### src/rtl/bin2bcd_seq.sv
// rtl/bin2bcd_seq.sv - sequential double-dabble binary to packed BCD converter
// Optional leading-zero blanking (4'hF) on the DONE load when BIN2BCD_LEADING_BLANK_EN is defined.
module bin2bcd_seq #(
  parameter int BIN_W  = 14,
  parameter int DIGITS = 4
) (
  input  logic                clk,
  input  logic                reset,
  input  logic                start,
  input  logic [BIN_W-1:0]    bin_in,
  output logic                busy,
  output logic                done,
  output logic [4*DIGITS-1:0] bcd_out,
  output logic                ovf
);

  localparam int ACC_W = 4*DIGITS + 4;
  localparam int OUT_W = 4*DIGITS;
  localparam int CNT_W = $clog2(BIN_W + 1);
  localparam logic [CNT_W-1:0] C_LAST  = CNT_W'(BIN_W - 1);
  localparam logic [63:0]      C_LIMIT = 64'(10**DIGITS);

  typedef enum logic [1:0] {S_IDLE, S_SHIFT, S_DONE} state_t;

  state_t r_state;
  state_t w_next;
  logic   w_load;
  logic   w_shift;
  logic   w_finish;

  logic [BIN_W-1:0] r_sr;
  logic [ACC_W-1:0] r_acc;
  logic [CNT_W-1:0] r_cnt;
  logic             r_big;
  logic             r_busy;
  logic             r_done;
  logic [OUT_W-1:0] r_bcd;
  logic             r_ovf;

  logic [ACC_W-1:0] w_acc_adj;
  logic [63:0]      w_bin_ext;
  logic             w_ovf;
  logic [OUT_W-1:0] w_bcd_plain;
  logic [OUT_W-1:0] w_bcd_shaped;
  logic [OUT_W-1:0] w_bcd_final;

  assign w_bin_ext = {{(64-BIN_W){1'b0}}, bin_in};

  always_ff @(posedge clk) begin
    if (reset) r_state <= S_IDLE;
    else       r_state <= w_next;
  end

  always_comb begin
    w_next   = r_state;
    w_load   = 1'b0;
    w_shift  = 1'b0;
    w_finish = 1'b0;
    case (r_state)
      S_IDLE: begin
        if (start) begin
          w_load = 1'b1;
          w_next = S_SHIFT;
        end
      end
      S_SHIFT: begin
        w_shift = 1'b1;
        if (r_cnt == C_LAST) w_next = S_DONE;
      end
      S_DONE: begin
        w_finish = 1'b1;
        w_next   = S_IDLE;
      end
      default: w_next = S_IDLE;
    endcase
  end

  // Add-3 correction on every digit, including the extra overflow digit.
  always_comb begin
    w_acc_adj = r_acc;
    for (int d = 0; d < DIGITS + 1; d++) begin
      if (r_acc[4*d +: 4] >= 4'd5) w_acc_adj[4*d +: 4] = r_acc[4*d +: 4] + 4'd3;
    end
  end

  assign w_ovf       = r_big | (r_acc[ACC_W-1 -: 4] != 4'd0);
  assign w_bcd_plain = r_acc[OUT_W-1:0];

`ifdef BIN2BCD_LEADING_BLANK_EN
  // Blank zeros from the MSD down until the first non-zero digit; LSD always shown.
  always_comb begin
    logic w_lead;
    w_bcd_shaped = w_bcd_plain;
    w_lead       = 1'b1;
    for (int d = DIGITS - 1; d >= 1; d--) begin
      if (w_lead && (w_bcd_plain[4*d +: 4] == 4'd0)) w_bcd_shaped[4*d +: 4] = 4'hF;
      else                                             w_lead = 1'b0;
    end
  end
`else
  assign w_bcd_shaped = w_bcd_plain;
`endif

  assign w_bcd_final = w_ovf ? {DIGITS{4'h9}} : w_bcd_shaped;

  always_ff @(posedge clk) begin
    if (reset) begin
      r_sr   <= '0;
      r_acc  <= '0;
      r_cnt  <= '0;
      r_big  <= 1'b0;
      r_busy <= 1'b0;
      r_done <= 1'b0;
      r_bcd  <= '0;
      r_ovf  <= 1'b0;
    end else begin
      r_done <= w_finish;
      if (w_load) begin
        r_sr   <= bin_in;
        r_acc  <= '0;
        r_cnt  <= '0;
        r_big  <= (w_bin_ext >= C_LIMIT);
        r_busy <= 1'b1;
      end
      if (w_shift) begin
        r_acc <= {w_acc_adj[ACC_W-2:0], r_sr[BIN_W-1]};
        r_sr  <= r_sr << 1;
        r_cnt <= r_cnt + CNT_W'(1);
      end
      if (w_finish) begin
        r_bcd  <= w_bcd_final;
        r_ovf  <= w_ovf;
        r_busy <= 1'b0;
      end
    end
  end

  assign busy    = r_busy;
  assign done    = r_done;
  assign bcd_out = r_bcd;
  assign ovf     = r_ovf;

endmodule

### config.mk
export PLATFORM = ihp-sg13g2
export DESIGN_NAME = bin2bcd_seq
export DESIGN_NICKNAME = d
export VERILOG_FILES = /design/src/rtl/bin2bcd_seq.sv
export SDC_FILE = /design/constraint.sdc
export NUM_CORES = 1
export LEC_CHECK = 0
export ABC_AREA = 0
export BUFFER_PORTS_ARGS = -buffer_cell sg13g2_buf_2
export CORE_ASPECT_RATIO = 1.5
export CORE_UTILIZATION = 35
export DETAILED_ROUTE_END_ITERATION = 10
export PLACE_DENSITY = 0.56
export SLEW_MARGIN = 20
export SYNTH_ARGS = -nofsm -noshare
export SYNTH_HDL_FRONTEND = slang
export SYNTH_SLANG_ARGS = --single-unit
### constraint.sdc
create_clock -name clk -period 2.15 [get_ports clk]
set_input_delay 0.215 -clock clk [delete_from_list [all_inputs] [get_ports clk]]
set_output_delay 0.215 -clock clk [all_outputs]
set_load 0.1 [all_outputs]
==> impl_metrics.py, run 1 <==
metrics = {
    "clock_tree": {
        "cts_root_buf": "buf_8",
        "ctsHtreeMaxLevel": 4,
        "post_cts_resized": 0,
        "clk_path_buf_depth": 2,
        "post_cts.repair.setup_buffers": 0,
        "cts_tree": "done",
        "clk_pin_slew_worst_paths_ns": 0.03,
        "cts_buffers": 17,
        "clk_latency_ns": 0.30,
        "holdBufCountCts": 0,
        "cts_sinks": 60,
    },
    "synthesis": {
        "synth_most_common_cell": "nor2_1",
        "syn_avg_cell_area_um2": 16.13,
        "yosysTopAreaCell": "dfrbpq_1",
        "ys_types": 31,
        "synth_ff_type": "dfrbpq_1",
        "synth_area_leaders": "dfrbpq_1, nor2_1, o21ai_1, a22oi_1, a21oi_1",
        "synthesis.area_um2": 5579,
        "synth_common_cells": "nor2_1, dfrbpq_1, o21ai_1, a21oi_1, a22oi_1",
        "seq_area_frac_synth_pct": 52.69,
        "synth_top_area_share_pct": 52.69,
        "synth_seq_cells": 60,
        "syn_inst": 346,
        "yosysWarnings": 1,
    },
    "setup_path": {
        "required_ns": 2.32,
        "critPathKind": "register to register",
        "worstPathMaxFanout": 8,
        "crit_path_end_kind": "register",
        "cp.arrival_ns": 1.41,
        "critPathLaunchType": "register",
    },
    "drt": {
        "num_vias": 2614,
        "routedWlPerCell_um": 22.15,
        "dr.pass1.iters": 4,
        "drt_iter0_drc": 164,
        "drc_errors": 0,
        "wirelength_um": 10320,
        "post_drt_via_cell_ratio": 5.609,
        "ant_nets": 0,
    },
    "floorplanning": {
        "start_util_pct": 35.92,
        "coreArea_um2": 15530,
        "die_area_um2": 26190,
        "pin_count": 36,
        "tap_cells": 0,
        "fp-row-count": 40,
        "fp.dieW_um": 138.1,
        "die_h_um": 189.6,
    },
    "sta": {
        "setup_viol": 0,
        "finalCriticalPeriod_ns": 1.244,
        "rsz0062_at_grt": "no",
        "fmax_mhz": 803.7,
        "drv_fanout": 1,
        "fin_crit_sh_pct": 57.87,
        "relSlewSlack_pct": 90.81,
        "finalHoldViolCount": 0,
        "tightest_slew_ns": 0.2305,
        "finalClockSkew_ns": 0.007897,
        "drv_slew": 0,
        "tns_ns": 0,
    },
    "grt": {
        "grt_pass1_wl_um": 16800,
        "track_usage_pct": 5.856,
        "grt_pass1_vias": 2699,
        "grt_overflow_total": 0,
        "grt_max_degree": 17,
        "antenna_found_initial": 0,
    },
    "placed_design": {
        "hpwl_um": 7821,
        "portBuffers": 35,
        "gp_congestion": 0.4919,
    },
    "final_layout": {
        "num_antenna_cells": 0,
        "fin_util_pct": 45.15,
        "drive_gt1_share_pct": 12.23,
        "areaGrowthSynthToFinish_pct": 25.69,
        "final_nets": 481,
    },
    "power": {
        "leakage_uw": 0.5679,
        "power_density_nw_per_um2": 457.5,
        "vdd_ir_drop_max_v": 0.003901,
    },
    "status": {
        "violations": "max-fanout violations",
        "status": "finished, violations left",
    },
    "run": {
        "maxCapViolCount": 0,
    },
    "hold_path": {
        "hp-class": "input pin to register",
    },
}
[where the power goes]
group          total, uW  switching, uW  internal, uW
registers           1550           9.00          1540
logic                124           82.2          41.7
clock network       1530            414          1120
total               3210            505          2700
[layer usage]
metal,global-route usage (%),vias up,routed length [um]
Metal5,0,-,0
Metal3,8.487,48,4360
Metal1,-,1423,-
Metal4,0.2673,0,374
Metal2,15.63,1143,5589
[placed cells by master (no fill, tap or decap), drive strengths merged, types with 2 or more instances in the layout]
cell    instances
buf            80
nor2           63
dfrbpq         60
tiehi          60
o21ai          43
a21oi          25
a22oi          24
nand2          20
inv            18
nand2b         16
nand3           9
and2            9
a221oi          7
or2             6
nor4            6
nor2b           5
xnor2           4
nor3            3
and4            2
nand4           2
[final cells by class]
class,count,area [um^2]
Multi-Input combinational cell,248,2270
Inverter,14,76.20
Clock inverter,4,21.77
Fill cell,953,8519
Tie cell,60,435.5
Timing Repair Buffer,63,520.7
Sequential cell,60,2939
Clock buffer,17,749.3
[worst max-delay path, stage by stage (launching register included)]
cell      delay [ns]
dfrbpq_1        0.19
buf_1           0.17
buf_1           0.15
buf_1           0.17
buf_1           0.18
nor2_1          0.07
a22oi_1         0.08
nor2_1          0.05
nor2_1          0.06
[registers in the layout, summed over array words and instances, names as in the netlist]
signal,cells
busy,1
r_cnt,4
r_sr,14
ovf,1
r_state,2
r_big,1
done,1
bcd_out,16
r_acc,20
[cell families (layout without fill, tap and decap cells)]
group           Yosys count  count (layout)  synth area share (%)
compound gates           99              99                 17.65
xor+xnor                  4               4                 1.041
buf+inv                  37              98                 6.505
flops                    60              60                 52.69
mux                       1               1                0.3253
other cells               1              60                0.1301
simple gates            144             144                 21.66
[per-stage QoR]
stage | hold slack, ns | cell area [um^2] | worst slack [ns] | total power [uW] | std cells
finish | 0.09651 | 7013 | 0.9058 | 3208 | 466
global placement | 0.2948 | 6242 | 0.9174 | 1689 | 445
floorplan | 0.2667 | 6007 | 1.297 | 1661 | 405
global route | 0.08252 | 7013 | 0.7572 | 3306 | 466
detailed placement | 0.2845 | 6242 | 0.9016 | 1690 | 445
CTS | 0.07981 | 7013 | 0.8729 | 3238 | 466
[final timing paths]
path	from	end	slack, ns	depth (start not counted)
worst max register to register	r_state[0]$_SDFFE_PP0P_	r_sr[8]$_SDFFE_PP0P_	0.91	8
worst max-delay path	r_state[0]$_SDFFE_PP0P_	r_sr[8]$_SDFFE_PP0P_	0.91	8
worst min register to register	r_big$_SDFFE_PP0P_	r_big$_SDFFE_PP0P_	0.31	2
worst min-delay path	reset	busy$_SDFFE_PP0P_	0.1	2
No activity file was read; power rests on OpenSTA's default activity.
==> run 2, diff against run 1 <==
PLACE_DENSITY = 0.58   (was 0.56)
clock period = 1 ns   (was 2.15 ns; I/O delays follow)
==> impl_metrics.py, run 2 (synthesized netlist as in run 1, its figures left out) <==
metrics = {
    "status": {
        "status": "finished, violations left",
        "violations": "max-fanout violations",
    },
    "final_layout": {
        "largest_reg_flops": 20,
        "largest-register": "r_acc",
        "areaGrowthSynthToFinish_pct": 30.57,
        "drive_gt1_share_pct": 16.05,
        "layout_common_cells": "nor2_1, tiehi, dfrbpq_1",
        "num_antenna_cells": 0,
        "final_nets": 501,
        "final_common_cell": "nor2_1",
        "design_area_um2": 7285,
        "final_cells": 486,
    },
    "clock_tree": {
        "cts_root_buf": "buf_8",
        "clk_path_buf_depth": 2,
        "cts_sinks": 60,
        "cts_buffers": 17,
        "cts_tree": "done",
        "ctsHtreeMaxLevel": 4,
        "clk_latency_ns": 0.29,
        "clk_pin_slew_worst_paths_ns": 0.03,
    },
    "sta": {
        "finalHoldViolCount": 0,
        "fin_crit_sh_pct": 93.47,
        "rsz0062_at_grt": "no",
        "finalCriticalPeriod_ns": 0.9347,
        "tightest_slew_ns": 0.2195,
        "finalClockSkew_ns": 0.007339,
        "tns_ns": 0,
        "fmax_mhz": 1070,
        "drv_fanout": 1,
        "setup_viol": 0,
        "setup_slack_ns": 0.06527,
        "drv_slew": 0,
        "relSlewSlack_pct": 91.24,
    },
    "placed_design": {
        "pre_cts_ws_ns": -0.06485,
        "hpwl_um": 8195,
        "portBuffers": 35,
        "postPlaceCellArea_um2": 6390,
        "dp.cells": 455,
        "gp_congestion": 0.5019,
    },
    "drt": {
        "dr.pass1.iters": 6,
        "routedWlPerCell_um": 22.14,
        "post_drt_via_cell_ratio": 5.564,
        "wirelength_um": 10760,
        "drc_errors": 0,
        "drt_iter0_drc": 174,
        "num_vias": 2704,
        "ant_nets": 0,
    },
    "setup_path": {
        "reg2reg_from": "r_state[0]$_SDFFE_PP0P_",
        "critPathLaunchType": "register",
        "worstPathMaxFanout": 7,
        "slowest_stage": "dfrbpq_2",
        "crit_path_end_kind": "register",
        "crit_chain": "or2_1 -> a21oi_2 -> buf_8 -> o21ai_1 -> nand2_1",
        "critPathKind": "register to register",
        "cp_num_buf_inv": 1,
        "cpPeakStageDelay_ns": 0.20,
        "cp.arrival_ns": 1.10,
        "path_delay_family": "compound AO/OA/AOI/OAI gates",
        "reg2reg_slack_ns": 0.07,
        "r2r-end": "r_acc[15]$_SDFFE_PP0P_",
        "r2r_cells": 5,
        "required_ns": 1.17,
    },
    "run": {
        "maxCapViolCount": 0,
    },
    "floorplanning": {
        "start_util_pct": 35.92,
        "die_h_um": 189.6,
        "fp.dieW_um": 138.1,
        "fp-row-count": 40,
        "pin_count": 36,
        "tap_cells": 0,
        "coreArea_um2": 15530,
        "die_area_um2": 26190,
    },
    "grt": {
        "antenna_found_initial": 0,
        "grt_overflow_total": 0,
        "grt_max_degree": 17,
        "grt_pass1_wl_um": 17270,
        "track_usage_pct": 5.925,
        "grt_pass1_vias": 2712,
    },
    "power": {
        "vdd_ir_drop_max_v": 0.01268,
        "total_power_uw": 6944,
        "leakage_uw": 0.5540,
        "power_density_nw_per_um2": 953.3,
    },
    "hold_path": {
        "hp-class": "input pin to register",
        "min_path_cells": 3,
        "holdPathEnd": "r_big$_SDFFE_PP0P_",
        "worstHoldStart": "bin_in[13]",
    },
}
## run 2: cell types whose count changed in the layout (fill, tap and decap cells not counted), sizes merged
| cell | change |
|---|---|
| buf | +19 |
| dlygate4sd3 | +1 |
## run 2: cell type report
type | count | area [um^2]
Clock inverter | 4 | 21.77
Inverter | 14 | 76.20
Fill cell | 957 | 8246
Sequential cell | 60 | 2941
Multi-Input combinational cell | 248 | 2292
Tie cell | 60 | 435.5
Timing Repair Buffer | 83 | 769.3
Clock buffer | 17 | 749.3
## run 2: worst min-delay path, stage by stage
cell	delay, ns
buf_2	0.07
nand4_1	0.04
o21ai_1	0.07
## run 2: layer usage
metal / vias up / wire [um] / track usage [%]
Metal5: - / 0 / 0
Metal4: 0 / 136 / 0
Metal3: 21 / 4285 / 8.407
Metal2: 1224 / 6338 / 16.33
Metal1: 1459 / - / -
## run 2: power by group
part / internal [uW] / switching [uW]
logic: 118 / 186
registers: 3320 / 21.0
clock network: 2400 / 898
## run 2: worst max path at each step
stage | start | endpoint | slack, ns | cells past startpoint
after floorplan | r_acc[18]$_SDFFE_PP0P_ | bcd_out[14]$_SDFFE_PP0P_ | 0.17 | 6
after global placement | r_state[1]$_SDFFE_PP0P_ | bcd_out[11]$_SDFFE_PP0P_ | -0.07 | 5
after detailed placement | r_state[1]$_SDFFE_PP0P_ | bcd_out[11]$_SDFFE_PP0P_ | -0.06 | 5
after CTS | r_state[0]$_SDFFE_PP0P_ | r_acc[15]$_SDFFE_PP0P_ | -0.002 | 5
after global routing | r_state[0]$_SDFFE_PP0P_ | r_acc[0]$_SDFFE_PP0P_ | 0.006 | 5
final | r_state[0]$_SDFFE_PP0P_ | r_acc[15]$_SDFFE_PP0P_ | 0.07 | 5
## run 2: timing repair
| action | CTS | global route |
|---|---|---|
| pin swaps | 2 | 2 |
| gates resized for setup | 2 | 9 |
| setup buffers | 4 | 5 |
| endpoints found under the hold margin | 1 | 0 |
| setup endpoints to repair | 23 | 40 |
| hold buffers | 1 | 0 |
## run 2: through the flow
stage	utilization, %	hold WS, ns
final	46.90	0.02965
after global routing	46.90	0.004300
after CTS	46.44	0.01046
after detailed placement	41.14	0.2817
after global placement	41.14	0.2790
after floorplan	-	0.2224
==> run 3, diff against run 2 <==
==> constraint.sdc (replaced) <==
create_clock -name clk -period 1 [get_ports clk]
set_input_delay 0.2 -clock clk [delete_from_list [all_inputs] [get_ports clk]]
set_output_delay 0.2 -clock clk [all_outputs]
set_load 0.1 [all_outputs]
==> impl_metrics.py, run 3 (synthesized netlist as in run 1, its figures left out) <==
metrics = {
    "final_layout": {
        "final_common_cell": "nor2_1",
        "num_antenna_cells": 0,
        "final_nets": 497,
        "fillers": 944,
        "layout_common_cells": "nor2_1, tiehi, dfrbpq_1",
        "largest_reg_flops": 20,
        "design_area_um2": 7225,
        "largest-register": "r_acc",
        "drive_gt1_share_pct": 16.60,
        "areaGrowthSynthToFinish_pct": 29.50,
    },
    "floorplanning": {
        "start_util_pct": 35.92,
        "fp.dieW_um": 138.1,
        "fp-row-count": 40,
        "die_h_um": 189.6,
        "coreArea_um2": 15530,
        "die_area_um2": 26190,
        "tap_cells": 0,
        "pin_count": 36,
    },
    "setup_path": {
        "reg2reg_from": "r_state[0]$_SDFFE_PP0P_",
        "crit_path_end_kind": "register",
        "critPathLaunchType": "register",
        "critPathKind": "register to register",
        "startpoint": "r_state[0]$_SDFFE_PP0P_",
        "cp.arrival_ns": 1.10,
        "required_ns": 1.17,
        "worstPathMaxFanout": 7,
    },
    "sta": {
        "setup_viol": 0,
        "fmax_mhz": 1074,
        "tightest_slew_ns": 0.2340,
        "finalHoldViolCount": 0,
        "drv_fanout": 1,
        "fin_crit_sh_pct": 93.15,
        "drv_slew": 0,
        "finalClockSkew_ns": 0.003351,
        "finalCriticalPeriod_ns": 0.9315,
        "relSlewSlack_pct": 90.67,
        "whs_ns": 0.1334,
    },
    "grt": {
        "grt_overflow_total": 0,
        "grt_pass1_vias": 2694,
        "grt_pass1_wl_um": 17110,
        "track_usage_pct": 5.883,
        "antenna_found_initial": 0,
        "grt_max_degree": 17,
    },
    "drt": {
        "wirelength_um": 10550,
        "ant_nets": 0,
        "num_vias": 2726,
        "drt_iter0_drc": 165,
        "routedWlPerCell_um": 21.89,
        "dr.pass1.iters": 4,
        "drc_errors": 0,
        "post_drt_via_cell_ratio": 5.656,
    },
    "clock_tree": {
        "ctsHtreeMaxLevel": 4,
        "cts_sinks": 60,
        "clk_latency_ns": 0.29,
        "clk_path_buf_depth": 2,
        "cts_root_buf": "buf_8",
        "cts_buffers": 17,
        "holdBufCountCts": 0,
        "clk_pin_slew_worst_paths_ns": 0.03,
        "cts_tree": "done",
    },
    "run": {
        "maxCapViolCount": 0,
    },
    "placed_design": {
        "gp_congestion": 0.5051,
        "hpwl_um": 8195,
        "postPlaceCellArea_um2": 6427,
        "portBuffers": 35,
    },
    "hold_path": {
        "worstHoldStart": "bin_in[13]",
        "hp-class": "input pin to register",
    },
    "status": {
        "violations": "max-fanout violations",
        "status": "finished, violations left",
    },
    "power": {
        "leakage_uw": 0.5603,
        "power_density_nw_per_um2": 958.4,
        "vdd_ir_drop_max_v": 0.009118,
    },
}
-- run 3: cell types whose count changed in the layout (fill, tap and decap cells not counted), sizes merged --
cell	previous run	this run
buf	99	96
dlygate4sd3	1	0
-- run 3: worst paths after layout --
check	endpoint	slack, ns	cells after the start
setup / recovery	r_acc[19]$_SDFFE_PP0P_	0.07	5
hold / removal	r_big$_SDFFE_PP0P_	0.13	3
setup reg to reg	r_acc[19]$_SDFFE_PP0P_	0.07	5
hold reg to reg	r_big$_SDFFE_PP0P_	0.31	2
-- run 3: per-stage QoR --
stage	TNS (ns)	instances	setup WS [ns]	util [%]	total power, uW
6_report	0	482	0.06853	46.52	6925
5_1_grt	-0.008882	482	-0.008882	46.52	7126
4_1_cts	0	480	0.03031	46.34	6964
3_5_place_dp	0	459	0.01291	41.38	3655
3_3_place_gp	0	459	0.003619	41.38	3653
2_1_floorplan	0	405	0.1620	-	3570
-- run 3: layer usage --
layer / wire [um] / global-route usage [%]
Metal5: 0 / 0
Metal3: 4046 / 7.914
Metal2: 6217 / 16.70
Metal4: 286 / 0.08911
-- run 3: area by class of cell --
type	count	area [um^2]	area share, %
clock buffers	17	749.3	10.37
clock inverters	4	21.77	0.3014
inverters	14	76.20	1.055
multi-input cells	248	2270	31.42
flip-flops and latches	60	2941	40.71
tie cells	60	435.5	6.027
repair buffers	79	731.2	10.12
-- run 3: repair_timing --
| item | 4_1_cts | 5_1_grt |
|---|---|---|
| hold endpoints to repair | 0 | 0 |
| setup endpoints to repair | 0 | 29 |
| setup buffers | 0 | 2 |
| resized for setup | 0 | 6 |
-- run 3: critical path, stage by stage, from the launching register on --
cell and delay, ns:
dfrbpq_2 0.21, or2_1 0.15, a21oi_2 0.15, buf_1 0.16, o21ai_1 0.09, nand2_1 0.04
-- run 3: report_power, final --
group	switching, uW	internal, uW
registers	22.1	3320
clock network	886	2400
logic	184	111
